File: src/rtl/reg_file_ext.sv
// reg_file_ext: DEPTH x DATA_WIDTH register file with single-cycle read/write handshakes,
// per-register write protection and out-of-range / collision error pulses.
module reg_file_ext #(
    parameter int                    DATA_WIDTH = 8,
    parameter int                    ADDR_WIDTH = 4,
    parameter int                    DEPTH      = 16,
    parameter logic [DATA_WIDTH-1:0] REG2_RST   = 8'b0100_0001,
    parameter logic [DATA_WIDTH-1:0] REG3_RST   = 8'b0010_0000,
    parameter logic [DEPTH-1:0]      RO_MASK    = '0
) (
    input  logic                  CLK,
    input  logic                  RST,
    input  logic                  WrEn,
    input  logic                  RdEn,
    input  logic [ADDR_WIDTH-1:0] Address,
    input  logic [DATA_WIDTH-1:0] WrData,
    output logic [DATA_WIDTH-1:0] RdData,
    output logic                  RdData_Valid,
    output logic                  Wr_Ack,
    output logic                  Addr_Err,
    output logic [DATA_WIDTH-1:0] REG0,
    output logic [DATA_WIDTH-1:0] REG1,
    output logic [DATA_WIDTH-1:0] REG2,
    output logic [DATA_WIDTH-1:0] REG3
);

    localparam int IDX_W = $clog2(DEPTH);

    logic [DATA_WIDTH-1:0] r_mem [DEPTH];
    logic [DATA_WIDTH-1:0] r_rdData;
    logic                  r_rdValid;
    logic                  r_wrAck;
    logic                  r_addrErr;

    logic [IDX_W-1:0]      w_idx;
    logic                  w_inRange;
    logic                  w_readOnly;
    logic                  w_collision;
    logic                  w_wrReq;
    logic                  w_rdReq;
    logic                  w_wrOk;
    logic                  w_err;

    // Range check uses the full address so out-of-range indices never alias onto real registers.
    assign w_idx       = Address[IDX_W-1:0];
    assign w_inRange   = ({1'b0, Address} < (ADDR_WIDTH + 1)'(DEPTH));
    assign w_readOnly  = RO_MASK[w_idx];
    assign w_collision = WrEn & RdEn;
    assign w_wrReq     = WrEn & ~RdEn;
    assign w_rdReq     = RdEn & ~WrEn;
    assign w_wrOk      = w_wrReq & w_inRange & ~w_readOnly;
    assign w_err       = w_collision
                       | (w_wrReq & ~(w_inRange & ~w_readOnly))
                       | (w_rdReq & ~w_inRange);

    always_ff @(posedge CLK or negedge RST) begin
        if (!RST) begin
            for (int i = 0; i < DEPTH; i++) begin
                r_mem[i] <= (i == 2) ? REG2_RST : (i == 3) ? REG3_RST : '0;
            end
        end else if (w_wrOk) begin
            r_mem[w_idx] <= WrData;
        end
    end

    // Out-of-range reads still complete (data 0) so the requester never waits on a handshake.
    always_ff @(posedge CLK or negedge RST) begin
        if (!RST) begin
            r_rdData  <= '0;
            r_rdValid <= 1'b0;
            r_wrAck   <= 1'b0;
            r_addrErr <= 1'b0;
        end else begin
            r_rdValid <= w_rdReq;
            r_wrAck   <= w_wrOk;
            r_addrErr <= w_err;
            if (w_rdReq) begin
                r_rdData <= w_inRange ? r_mem[w_idx] : '0;
            end
        end
    end

    assign RdData       = r_rdData;
    assign RdData_Valid = r_rdValid;
    assign Wr_Ack       = r_wrAck;
    assign Addr_Err     = r_addrErr;
    assign REG0         = r_mem[0];
    assign REG1         = r_mem[1];
    assign REG2         = r_mem[2];
    assign REG3         = r_mem[3];

endmodule

File: config.mk
export PLATFORM = ihp-sg13g2
export DESIGN_NAME = reg_file_ext
export DESIGN_NICKNAME = d
export VERILOG_FILES = /design/src/rtl/reg_file_ext.sv
export SDC_FILE = /design/constraint.sdc
export NUM_CORES = 1
export LEC_CHECK = 0
export ABC_AREA = 1
export ABC_CLOCK_PERIOD_IN_PS = 1300
export BUFFER_PORTS_ARGS = -buffer_cell sg13g2_buf_4
export CELL_PAD_IN_SITES_DETAIL_PLACEMENT = 1
export CELL_PAD_IN_SITES_GLOBAL_PLACEMENT = 1
export CORE_UTILIZATION = 51
export DETAILED_ROUTE_END_ITERATION = 7
export PLACE_DENSITY_LB_ADDON = 0.3
export SETUP_SLACK_MARGIN = 0.4
export SLEW_MARGIN = 40
export SYNTH_ARGS = -nofsm -noshare
export SYNTH_HDL_FRONTEND = slang
export SYNTH_SLANG_ARGS = --single-unit
File: constraint.sdc
create_clock -name CLK -period 1.3 [get_ports CLK]
set_input_delay 0.065 -clock CLK [delete_from_list [all_inputs] [get_ports CLK]]
set_output_delay 0.065 -clock CLK [all_outputs]
set_load 0.02 [all_outputs]
==> results.ini, run 1 <==
[die]
die-area_mm2=0.0371
die_h_um=193
nWellTaps=0
die-width_um=193
std_cell_rows=41
ios=59
core_area_mm2=0.0243
initial_utilization_pct=52.1

[worst_setup_path]
cp_data_required_time_ns=1.55
r2r_cells=9
startpoint_type=flip-flop
rr_endpoint=RdData[5]$_DFFE_PN0P_
timing.rr.start=REG3[5]$_DFFE_PN1P_
critical_path_arrival_ns=1.14
rrSetupSlack_ns=0.41
crit_path_end_kind=flip-flop
crit_fanout=2
worstSetupPathType=reg -> reg

[timing]
timing.final.crit_share_pct=68.4
tightest_slew_ns=0.294
clock_skew_ns=0.00844
fmax_mhz=1120
whs_ns=0.0386
rsz0062_at_grt=true
fin_setup_tns_ns=0
drv_fanout=1
slew-limit-headroom_pct=88.3
period_minus_slack_ns=0.889
finalSetupViolations=0
drv_slew=0
final_hold_viol_count=0

[drt]
routed_wl_mm=32.6
drcViolationCount=0
first_pass_iters=4
wl_per_cell_um=32.8
vias=6458
via_per_inst=6.52
dr.first_iter.drc_count=441
ant_nets=0

[global_route]
grt_pass1_vias=6718
grt_first_pass_wirelength_mm=50.2
antenna_found_initial=0
grt.overflow.total=0
grt_max_degree=17
track_usage_pct=12.0

[clock_network]
cts_setup_buffers=0
clock_latency_ns=0.38
cts_tree=built
cts_buffer_depth=3
cts_root_buf=buf_8
cts_made_buffers=49
cts_sinks=139
htreeDepth=5
clk_pin_slew_ns=0.03

[worst_hold_path]
hold_class=in -> reg
hold_depth=4
hp-start=WrEn
min_to=RdData_Valid$_DFF_PN0_

[layout]
area_growth_pct=20.8
drive_above_1_share_pct=19.3
multi_input_area_mm2=0.00484
nets=998
regArea_mm2=0.00681
nFillCells=1575
antenna_cells=0
stdcell_count=991

[logic_synthesis]
postSynthAreaPerCell_um2=15.3
synthesis.nets=845
seq_area_frac_synth_pct=53.8
synthCells=829
synth_cell_types=18
yosysWarnings=1
syn_area_mm2=0.0127
ys_ff_latch=139

[placed_design]
dp_hpwl_mm=23.0
gp_congestion=0.526
port_buffers=58
dpl.cell_count=919

[pwr]
power_leakage_nw=571
vdd_drop_max_v=0.0291
powerDensity_mw_per_mm2=918

[run]
maxCapViolCount=0

[outcome]
violations=max-fanout violations
status=complete, but fails checks

## metal layers
layer,GRT usage (%),wire [um],vias to the layer above
Metal3,17.8,13700,208
Metal1,-,-,3054
Metal4,0.493,1300,4
Metal5,0.0383,45,-
Metal2,31.3,17500,3192
## report_power, final
group	switching [mW]	internal [mW]
sequential	0.355	6.80
clock	1.64	3.67
combinational	0.913	0.665
## kinds of logic (layout without fill, tap and decap cells)
kind of cell,Yosys count,after routing,synth area share [%]
flip-flops,139,139,53.8
AND/OR/NAND/NOR,454,454,28.3
AO/OA/AOI/OAI,132,132,9.45
buffers and inverters,104,266,8.48
## sequential cells by signal, summed over array words and instances, names as in the netlist
| register | count |
|---|---|
| REG0 | 8 |
| Addr_Err | 1 |
| r_mem | 96 |
| REG1 | 8 |
| RdData_Valid | 1 |
| REG3 | 8 |
| RdData | 8 |
| Wr_Ack | 1 |
| REG2 | 8 |
## synth_stat cells
library cell	n	share of area, %
buf_8	12	2.2
buf_16	1	0.36
nor2_2	11	0.95
nor2b_1	31	2.2
inv_2	2	0.11
o21ai_1	132	9.5
inv_1	23	0.99
nand2_2	28	2.4
nand2_1	258	15
nor2_1	75	4.3
dfrbpq_1	139	54
nand3_1	44	3.2
buf_2	10	0.72
inv_8	2	0.29
buf_1	40	2.3
nor3_1	7	0.50
buf_4	10	1.1
inv_4	4	0.34
## placed cells by master (no fill, tap or decap)
cell type	synthesis	layout
dlygate4sd3_1	0	12
inv_4	4	4
inv_1	23	32
nor2_2	11	24
dfrbpq_2	0	2
nand2_2	28	30
buf_4	10	60
nor2b_1	31	30
nor2b_2	0	1
nor2_1	75	62
o21ai_1	132	132
buf_8	12	34
nor3_1	7	7
nand3_1	44	44
dfrbpq_1	139	137
buf_2	10	14
buf_1	40	88
inv_2	2	4
buf_16	1	16
inv_8	2	2
nand2_1	258	256
## critical path, stage by stage, from the launching register on
cell	delay, ns
dfrbpq_1	0.19
inv_2	0.05
nand3_1	0.05
nand2_1	0.10
nor2_2	0.11
nor2_2	0.07
nor2_1	0.06
nand2_1	0.05
nand2_1	0.04
nand2_1	0.05
## how the worst max path moves through the flow
stage | cells after the start | slack (ns) | to | start
after floorplan | 11 | 0.49 | RdData[1]$_DFFE_PN0P_ | Address[1]
after global placement | 12 | 0.08 | RdData[7]$_DFFE_PN0P_ | Address[0]
after detailed placement | 11 | 0.06 | RdData[7]$_DFFE_PN0P_ | Address[1]
after CTS | 9 | 0.41 | RdData[5]$_DFFE_PN0P_ | REG3[5]$_DFFE_PN1P_
after global routing | 8 | 0.37 | RdData[6]$_DFFE_PN0P_ | r_mem[94]$_DFFE_PN0P_
final | 9 | 0.41 | RdData[5]$_DFFE_PN0P_ | REG3[5]$_DFFE_PN1P_
## layout make-up
type                    instances  area share (%)
inverters                      31            1.46
repair buffers                175            12.1
clock buffers                  49            9.83
multi-input cells             586            31.6
flip-flops and latches        139            44.5
clock inverters                11           0.391
## per-stage QoR
step / worst slack [ns] / total power [mW] / utilization [%] / area [um^2]
3_5_place_dp: 0.0564 / 8.65 / 55.4 / 13500
4_1_cts: 0.406 / 13.9 / 62.5 / 15200
2_1_floorplan: 0.487 / 7.97 / - / 12700
6_report: 0.411 / 14.0 / 62.9 / 15300
5_1_grt: 0.369 / 14.5 / 62.9 / 15300
3_3_place_gp: 0.0755 / 8.55 / 55.4 / 13500
## what timing repair did
| item | CTS | global route |
|---|---|---|
| hold endpoints to repair | 19 | 2 |
| gates resized for setup | 1 | 22 |
| hold buffers | 11 | 1 |
| pin swaps | 0 | 4 |
| setup endpoints to repair | 1 | 13 |
Power figures use the tool's default switching activity.
==> run 2: changes to the inputs <==
Settings changed: ABC_CLOCK_PERIOD_IN_PS 1300 to 900, CORE_UTILIZATION 51 to 47.
Clock period 1.3 ns to 0.9 ns, I/O delays scaled along.
==> results.ini, run 2 (same netlist as run 1, synthesis figures left out) <==
[layout]
regArea_mm2=0.00690  ; +1.3%
top_register=r_mem
final_common_cell=nand2_1
nFillCells=1564  ; -0.70%
largest_reg_flops=96  ; unchanged
drive_above_1_share_pct=40.2  ; +21 points
area_growth_pct=46.8
most-common-layout-cells=nand2_1, buf_8, o21ai_1
utilization_pct=69.9  ; +7.0 points
multi_input_area_mm2=0.00521  ; +7.7%
final_cell_area_mm2=0.0186  ; +22%
nets=1109  ; +11%
antenna_cells=0  ; unchanged

[timing]
fin_ws_ns=-0.0593  ; -0.470 ns
clock_skew_ns=0.0108  ; +0.00235 ns
drv_slew=0  ; unchanged
rsz0062_at_grt=true
final_hold_viol_count=0  ; unchanged
timing.final.crit_share_pct=107  ; +38 points
tightest_slew_ns=0.292  ; -0.00190 ns
fmax_mhz=1040  ; -7.3%
slew-limit-headroom_pct=88.4  ; about the same
period_minus_slack_ns=0.959  ; +0.0701 ns
finalSetupViolations=6  ; +6
whs_ns=0.0340  ; -0.00466 ns
drv_fanout=1  ; unchanged

[drt]
first_pass_iters=4  ; unchanged
routed_wl_mm=46.6  ; +43%
ant_nets=0  ; unchanged
via_per_inst=7.03  ; +7.8%
wl_per_cell_um=42.3  ; +29%
drcViolationCount=0  ; unchanged
vias=7743  ; +20%
dr.first_iter.drc_count=709  ; +61%

[pwr]
clockPowerShare_pct=36.0  ; -1.8 points
power_mw=22.0  ; +57%
power_leakage_nw=568  ; -0.59%
powerDensity_mw_per_mm2=1190  ; +29%
seq_power_share_pct=48.3  ; -2.7 points
vdd_drop_max_v=0.0143  ; -51%
sw_frac_of_total_pct=23.0  ; +2.4 points
p_int_mw=17.0  ; +52%
switchingPower_mw=5.08  ; +75%
combPwrFrac_pct=15.7  ; +4.5 points

[worst_setup_path]
startpoint_type=flip-flop
crit_fanout=3  ; +1
cp_data_required_time_ns=1.15  ; -0.40 ns
rr_endpoint=RdData[6]$_DFFE_PN0P_
r2r_cells=7  ; -2
endpoint=RdData[6]$_DFFE_PN0P_
crit_path_end_kind=flip-flop
timing.rr.start=REG1[6]$_DFFE_PN0P_
rrSetupSlack_ns=-0.06  ; -0.47 ns
worstSetupPathType=reg -> reg
critical_path_arrival_ns=1.21  ; +0.07 ns
startpoint=REG1[6]$_DFFE_PN0P_

[global_route]
gr-usage-metal2_pct=35.3  ; +4.0 points
grt_busiest_layer=Metal2
use_metal4_pct=0.940  ; +0.45 points
grt.overflow.total=0  ; unchanged
grt_use_metal3_pct=18.2  ; +0.34 points
antenna_found_initial=0  ; unchanged
grt_max_degree=17  ; unchanged
grt_pass1_vias=7296  ; +8.6%
grt_first_pass_wirelength_mm=57.9  ; +15%
track_usage_pct=13.1  ; +1.1 points

[die]
ios=59  ; unchanged
nWellTaps=0  ; unchanged
die_h_um=199  ; +3.4%
initial_utilization_pct=47.6  ; -4.5 points
die-area_mm2=0.0397  ; +6.9%
core_area_mm2=0.0266  ; +9.4%
die-width_um=199  ; +3.4%
std_cell_rows=43  ; +4.9%

[worst_hold_path]
hold_class=in -> async

[clock_network]
cts_root_buf=buf_8
cts_made_buffers=49  ; unchanged
clock_latency_ns=0.38  ; about the same
cts_sinks=139  ; unchanged
cts_buffer_depth=3  ; unchanged
clk_pin_slew_ns=0.03  ; about the same
htreeDepth=5  ; unchanged
cts_tree=built

[outcome]
violations=max-fanout violations, negative setup slack
status=complete, but fails checks

[placed_design]
port_buffers=58  ; unchanged
dp_slack_ns=-0.185  ; -0.242 ns
dp_hpwl_mm=23.6  ; +2.5%
gp_congestion=0.518  ; -1.4%
place_area_mm2=0.0142  ; +5.7%

[run]
maxCapViolCount=0  ; unchanged

run 2: layout make-up:
class | instances | share of cell area (%)
flip-flops and latches | 139 | 37.1
multi-input cells | 586 | 28.1
repair buffers | 286 | 25.1
clock buffers | 49 | 8.09
inverters | 31 | 1.36
clock inverters | 11 | 0.322
run 2: layer usage:
layer / wire [um] / vias to the layer above
Metal5: 26 / -
Metal4: 4780 / 2
Metal3: 17500 / 533
Metal2: 24300 / 3932
Metal1: - / 3276
run 2: how the worst min path moves through the flow:
stage                           to  slack [ns]  cells past startpoint
2_1_floorplan     Wr_Ack$_DFF_PN0_        0.10                      1
3_3_place_gp      Wr_Ack$_DFF_PN0_        0.19                      2
3_5_place_dp      Wr_Ack$_DFF_PN0_        0.19                      2
4_1_cts        REG1[5]$_DFFE_PN0P_      -0.009                      6
5_1_grt        REG3[6]$_DFFE_PN0P_        0.02                      2
6_report       REG3[5]$_DFFE_PN1P_        0.03                      2
run 2: critical path, cell delays in order (launching register included):
cell and delay (ns):
dfrbpq_2 0.23, nor2b_1 0.09, nor2_1 0.10, nand2_1 0.12
nand2_1 0.06, nand3_1 0.10, nor2_1 0.08, nor2_1 0.06
run 2: power by group through the flow:
stage	Combinational [mW]	Clock, mW	Sequential, mW
floorplan	1.32	0	10.2
global placement	2.12	0	10.4
detailed placement	2.22	0	10.4
CTS	2.77	7.65	10.5
global route	3.64	8.17	10.7
finish	3.46	7.93	10.6
run 2: timing repair:
action	4_1_cts	5_1_grt
hold buffers	6	0
setup buffers	43	40
endpoints found under the hold margin	9	0
pin swaps	38	42
endpoints found under the setup margin	173	163
gates resized for setup	158	168
run 2: stage by stage:
| stage | TNS [ns] | std cells |
|---|---|---|
| after floorplan | 0 | 829 |
| after global placement | -2.87 | 953 |
| after detailed placement | -4.72 | 953 |
| after CTS | 0 | 1062 |
| after global routing | -0.496 | 1102 |
| final | -0.130 | 1102 |
==> run 3: changes to the inputs <==
Settings changed: ABC_AREA 1 to default, CORE_UTILIZATION 47 to 50.
==> results.ini, run 3 <==
[global_route]
grt_max_degree=17  ; unchanged
grt_pass1_vias=5138  ; -30%
antenna_found_initial=0  ; unchanged
grt.overflow.total=0  ; unchanged
grt_first_pass_wirelength_mm=41.7  ; -28%
track_usage_pct=10.5  ; -2.6 points

[layout]
most-common-layout-cells=mux2_1, buf_8, buf_1
area_growth_pct=37.3
final_cell_area_mm2=0.0165  ; -11%
antenna_cells=0  ; unchanged
nets=712  ; -36%
regArea_mm2=0.00691  ; +0.11%
drive_above_1_share_pct=36.5  ; -3.7 points
largest_reg_flops=96  ; unchanged
nFillCells=1155  ; -26%
top_register=r_mem
final_common_cell=mux2_1
multi_input_area_mm2=0.00449  ; -14%
utilization_pct=70.6  ; +0.74 points

[die]
nWellTaps=0  ; unchanged
core_area_mm2=0.0234  ; -12%
die_h_um=190  ; -4.6%
die-width_um=190  ; -4.6%
initial_utilization_pct=51.4  ; +3.8 points
die-area_mm2=0.0361  ; -8.9%
ios=59  ; unchanged
std_cell_rows=40  ; -7.0%

[timing]
fmax_mhz=1060  ; +1.5%
fin_ws_ns=-0.0454  ; +0.0139 ns
finalSetupViolations=1  ; -5
slew-limit-headroom_pct=89.7  ; +1.3 points
fin_setup_tns_ns=-0.0454  ; +0.0847 ns
tightest_slew_ns=0.259  ; -0.0328 ns
drv_slew=0  ; unchanged
rsz0062_at_grt=true
drv_fanout=1  ; unchanged
clock_skew_ns=0.00958  ; -0.00121 ns
period_minus_slack_ns=0.945  ; -0.0139 ns
timing.final.crit_share_pct=105  ; -1.5 points
final_hold_viol_count=0  ; unchanged

[outcome]
status=complete, but fails checks
violations=max-fanout violations, negative setup slack

[logic_synthesis]
seq_area_frac_synth_pct=56.7  ; +2.9 points
netlist_top_cells_area=dfrbpq_1, mux2_1, mux4_1, buf_1, o21ai_1
yosysWarnings=1  ; unchanged
synth.most_common_cell=dfrbpq_1
synth_top_cell_by_area=dfrbpq_1
yosys-top-cells-count=dfrbpq_1, mux2_1, buf_1, o21ai_1, nand2b_1
synth_top_area_share_pct=56.7  ; +2.9 points
synthesis.nets=516  ; -39%
syn_area_mm2=0.0120  ; -5.1%
ys_ff_latch=139  ; unchanged
synthCells=500  ; -40%
synth_cell_types=23  ; +5
postSynthAreaPerCell_um2=24.0  ; +57%
synth_flop_cell=dfrbpq_1

[clock_network]
cts_sinks=139  ; unchanged
cts_buffer_depth=3  ; unchanged
cts_made_buffers=49  ; unchanged
cts_root_buf=buf_8
htreeDepth=5  ; unchanged
clk_pin_slew_ns=0.03  ; about the same
cts_tree=built
clock_latency_ns=0.38  ; about the same

[worst_setup_path]
worst-path-buf-inv=0  ; unchanged
crit_path_max_incr_delay_ns=0.23  ; about the same
critical_path_arrival_ns=1.15  ; -0.06 ns
crit_top_cell=o21ai_1
crit_fanout=2  ; -1
crit_path_end_kind=flip-flop
cp_cell_sequence=nand2b_1, o21ai_1, mux4_1, o21ai_1
cp_data_required_time_ns=1.10  ; -0.05 ns
crit_family=compound AO/OA/AOI/OAI gates
cp_slowest_cell=mux4_1
startpoint_type=flip-flop
worstSetupPathType=reg -> reg

[placed_design]
gp_congestion=0.493  ; -4.8%
dp_slack_ns=-0.198  ; -0.0132 ns
dp_hpwl_mm=17.1  ; -28%
port_buffers=58  ; unchanged
place_area_mm2=0.0134  ; -5.8%

[drt]
via_per_inst=6.82  ; -3.0%
ant_nets=0  ; unchanged
first_pass_iters=4  ; unchanged
drcViolationCount=0  ; unchanged
wl_per_cell_um=41.9  ; -0.91%
dr.first_iter.drc_count=338  ; -52%
vias=4806  ; -38%
routed_wl_mm=29.6  ; -37%

[worst_hold_path]
hold_class=in -> async

[pwr]
power_leakage_nw=543  ; -4.3%
powerDensity_mw_per_mm2=1300  ; +9.8%
power_mw=21.5  ; -2.5%
vdd_drop_max_v=0.00804  ; -44%

[run]
maxCapViolCount=0  ; unchanged

==> run 3: cell types whose count changed after synthesis, sizes merged, moves of 31 or more <==
| cell | previous run | this run |
|---|---|---|
| nand2b | 0 | 34 |
| nor2b | 31 | 0 |
| o21ai | 132 | 40 |
| mux2 | 0 | 133 |
| nor2 | 86 | 10 |
| nand3 | 44 | 1 |
| nand2 | 286 | 5 |
==> run 3: metrics by stage <==
step	hold WS (ns)	instances
after floorplan	0.132	500
after global placement	0.253	582
after detailed placement	0.260	582
after CTS	0.00150	684
after global routing	0.0114	705
final	0.0187	705
==> run 3: worst register-to-register path, stage by stage, from the launching register on <==
cell,delay [ns]
dfrbpq_2,0.19
nand2b_1,0.07
o21ai_1,0.10
mux4_1,0.23
o21ai_1,0.18
==> run 3: layer usage <==
metal / wire length (um) / up-vias / GRT usage [%] / part of all wire, %
Metal1: - / 2290 / - / -
Metal2: 16300 / 2361 / 28.1 / 55
Metal3: 11900 / 155 / 15.1 / 40
Metal4: 1410 / 0 / 0.0989 / 4.8
Metal5: 0 / - / 0 / 0
==> run 3: report_power, final <==
group	internal (mW)	total, mW	switching [mW]
Combinational	1.97	3.14	1.17
Sequential	10.0	10.6	0.601
Clock	5.30	7.70	2.39
Total	17.3	21.5	4.17
==> run 3: what timing repair did <==
item | in CTS | in global routing
pin swaps | 5 | 7
hold buffers | 11 | 0
resized for setup | 118 | 38
hold endpoints to repair | 25 | 0
endpoints found under the setup margin | 179 | 249
setup buffers | 31 | 21
==> run 3: path summary, 6_finish.rpt <==
| check | from | to | slack (ns) | depth (start not counted) |
|---|---|---|---|---|
| max | REG2[4]$_DFFE_PN0P_ | RdData[4]$_DFFE_PN0P_ | -0.05 | 4 |
| min | RST | r_mem[10]$_DFFE_PN0P_ | 0.02 | 2 |
| max reg2reg | REG2[4]$_DFFE_PN0P_ | RdData[4]$_DFFE_PN0P_ | -0.05 | 4 |
| min reg2reg | r_mem[3]$_DFFE_PN0P_ | r_mem[3]$_DFFE_PN0P_ | 0.32 | 1 |
| max in group asynchronous | RST | r_mem[21]$_DFFE_PN0P_ | 0.44 | 3 |
| min in group CLK | WrData[7] | r_mem[39]$_DFFE_PN0P_ | 0.03 | 3 |
==> run 3: final cells by class <==
cell class | count | area share, %
Sequential cell | 139 | 41.9
Inverter | 5 | 0.308
Multi-Input combinational cell | 271 | 27.2
Timing Repair Buffer | 230 | 21.2
Clock buffer | 49 | 9.12
Clock inverter | 11 | 0.363
==> run 3: kinds of logic after synthesis <==
family	count (synthesis)	share of synthesized area, %
muxes	157	27.7
DFF	139	56.7
buffers and inverters	90	6.94
and+or+nand+nor	63	4.75
AOI/OAI and AO/OA	51	3.97
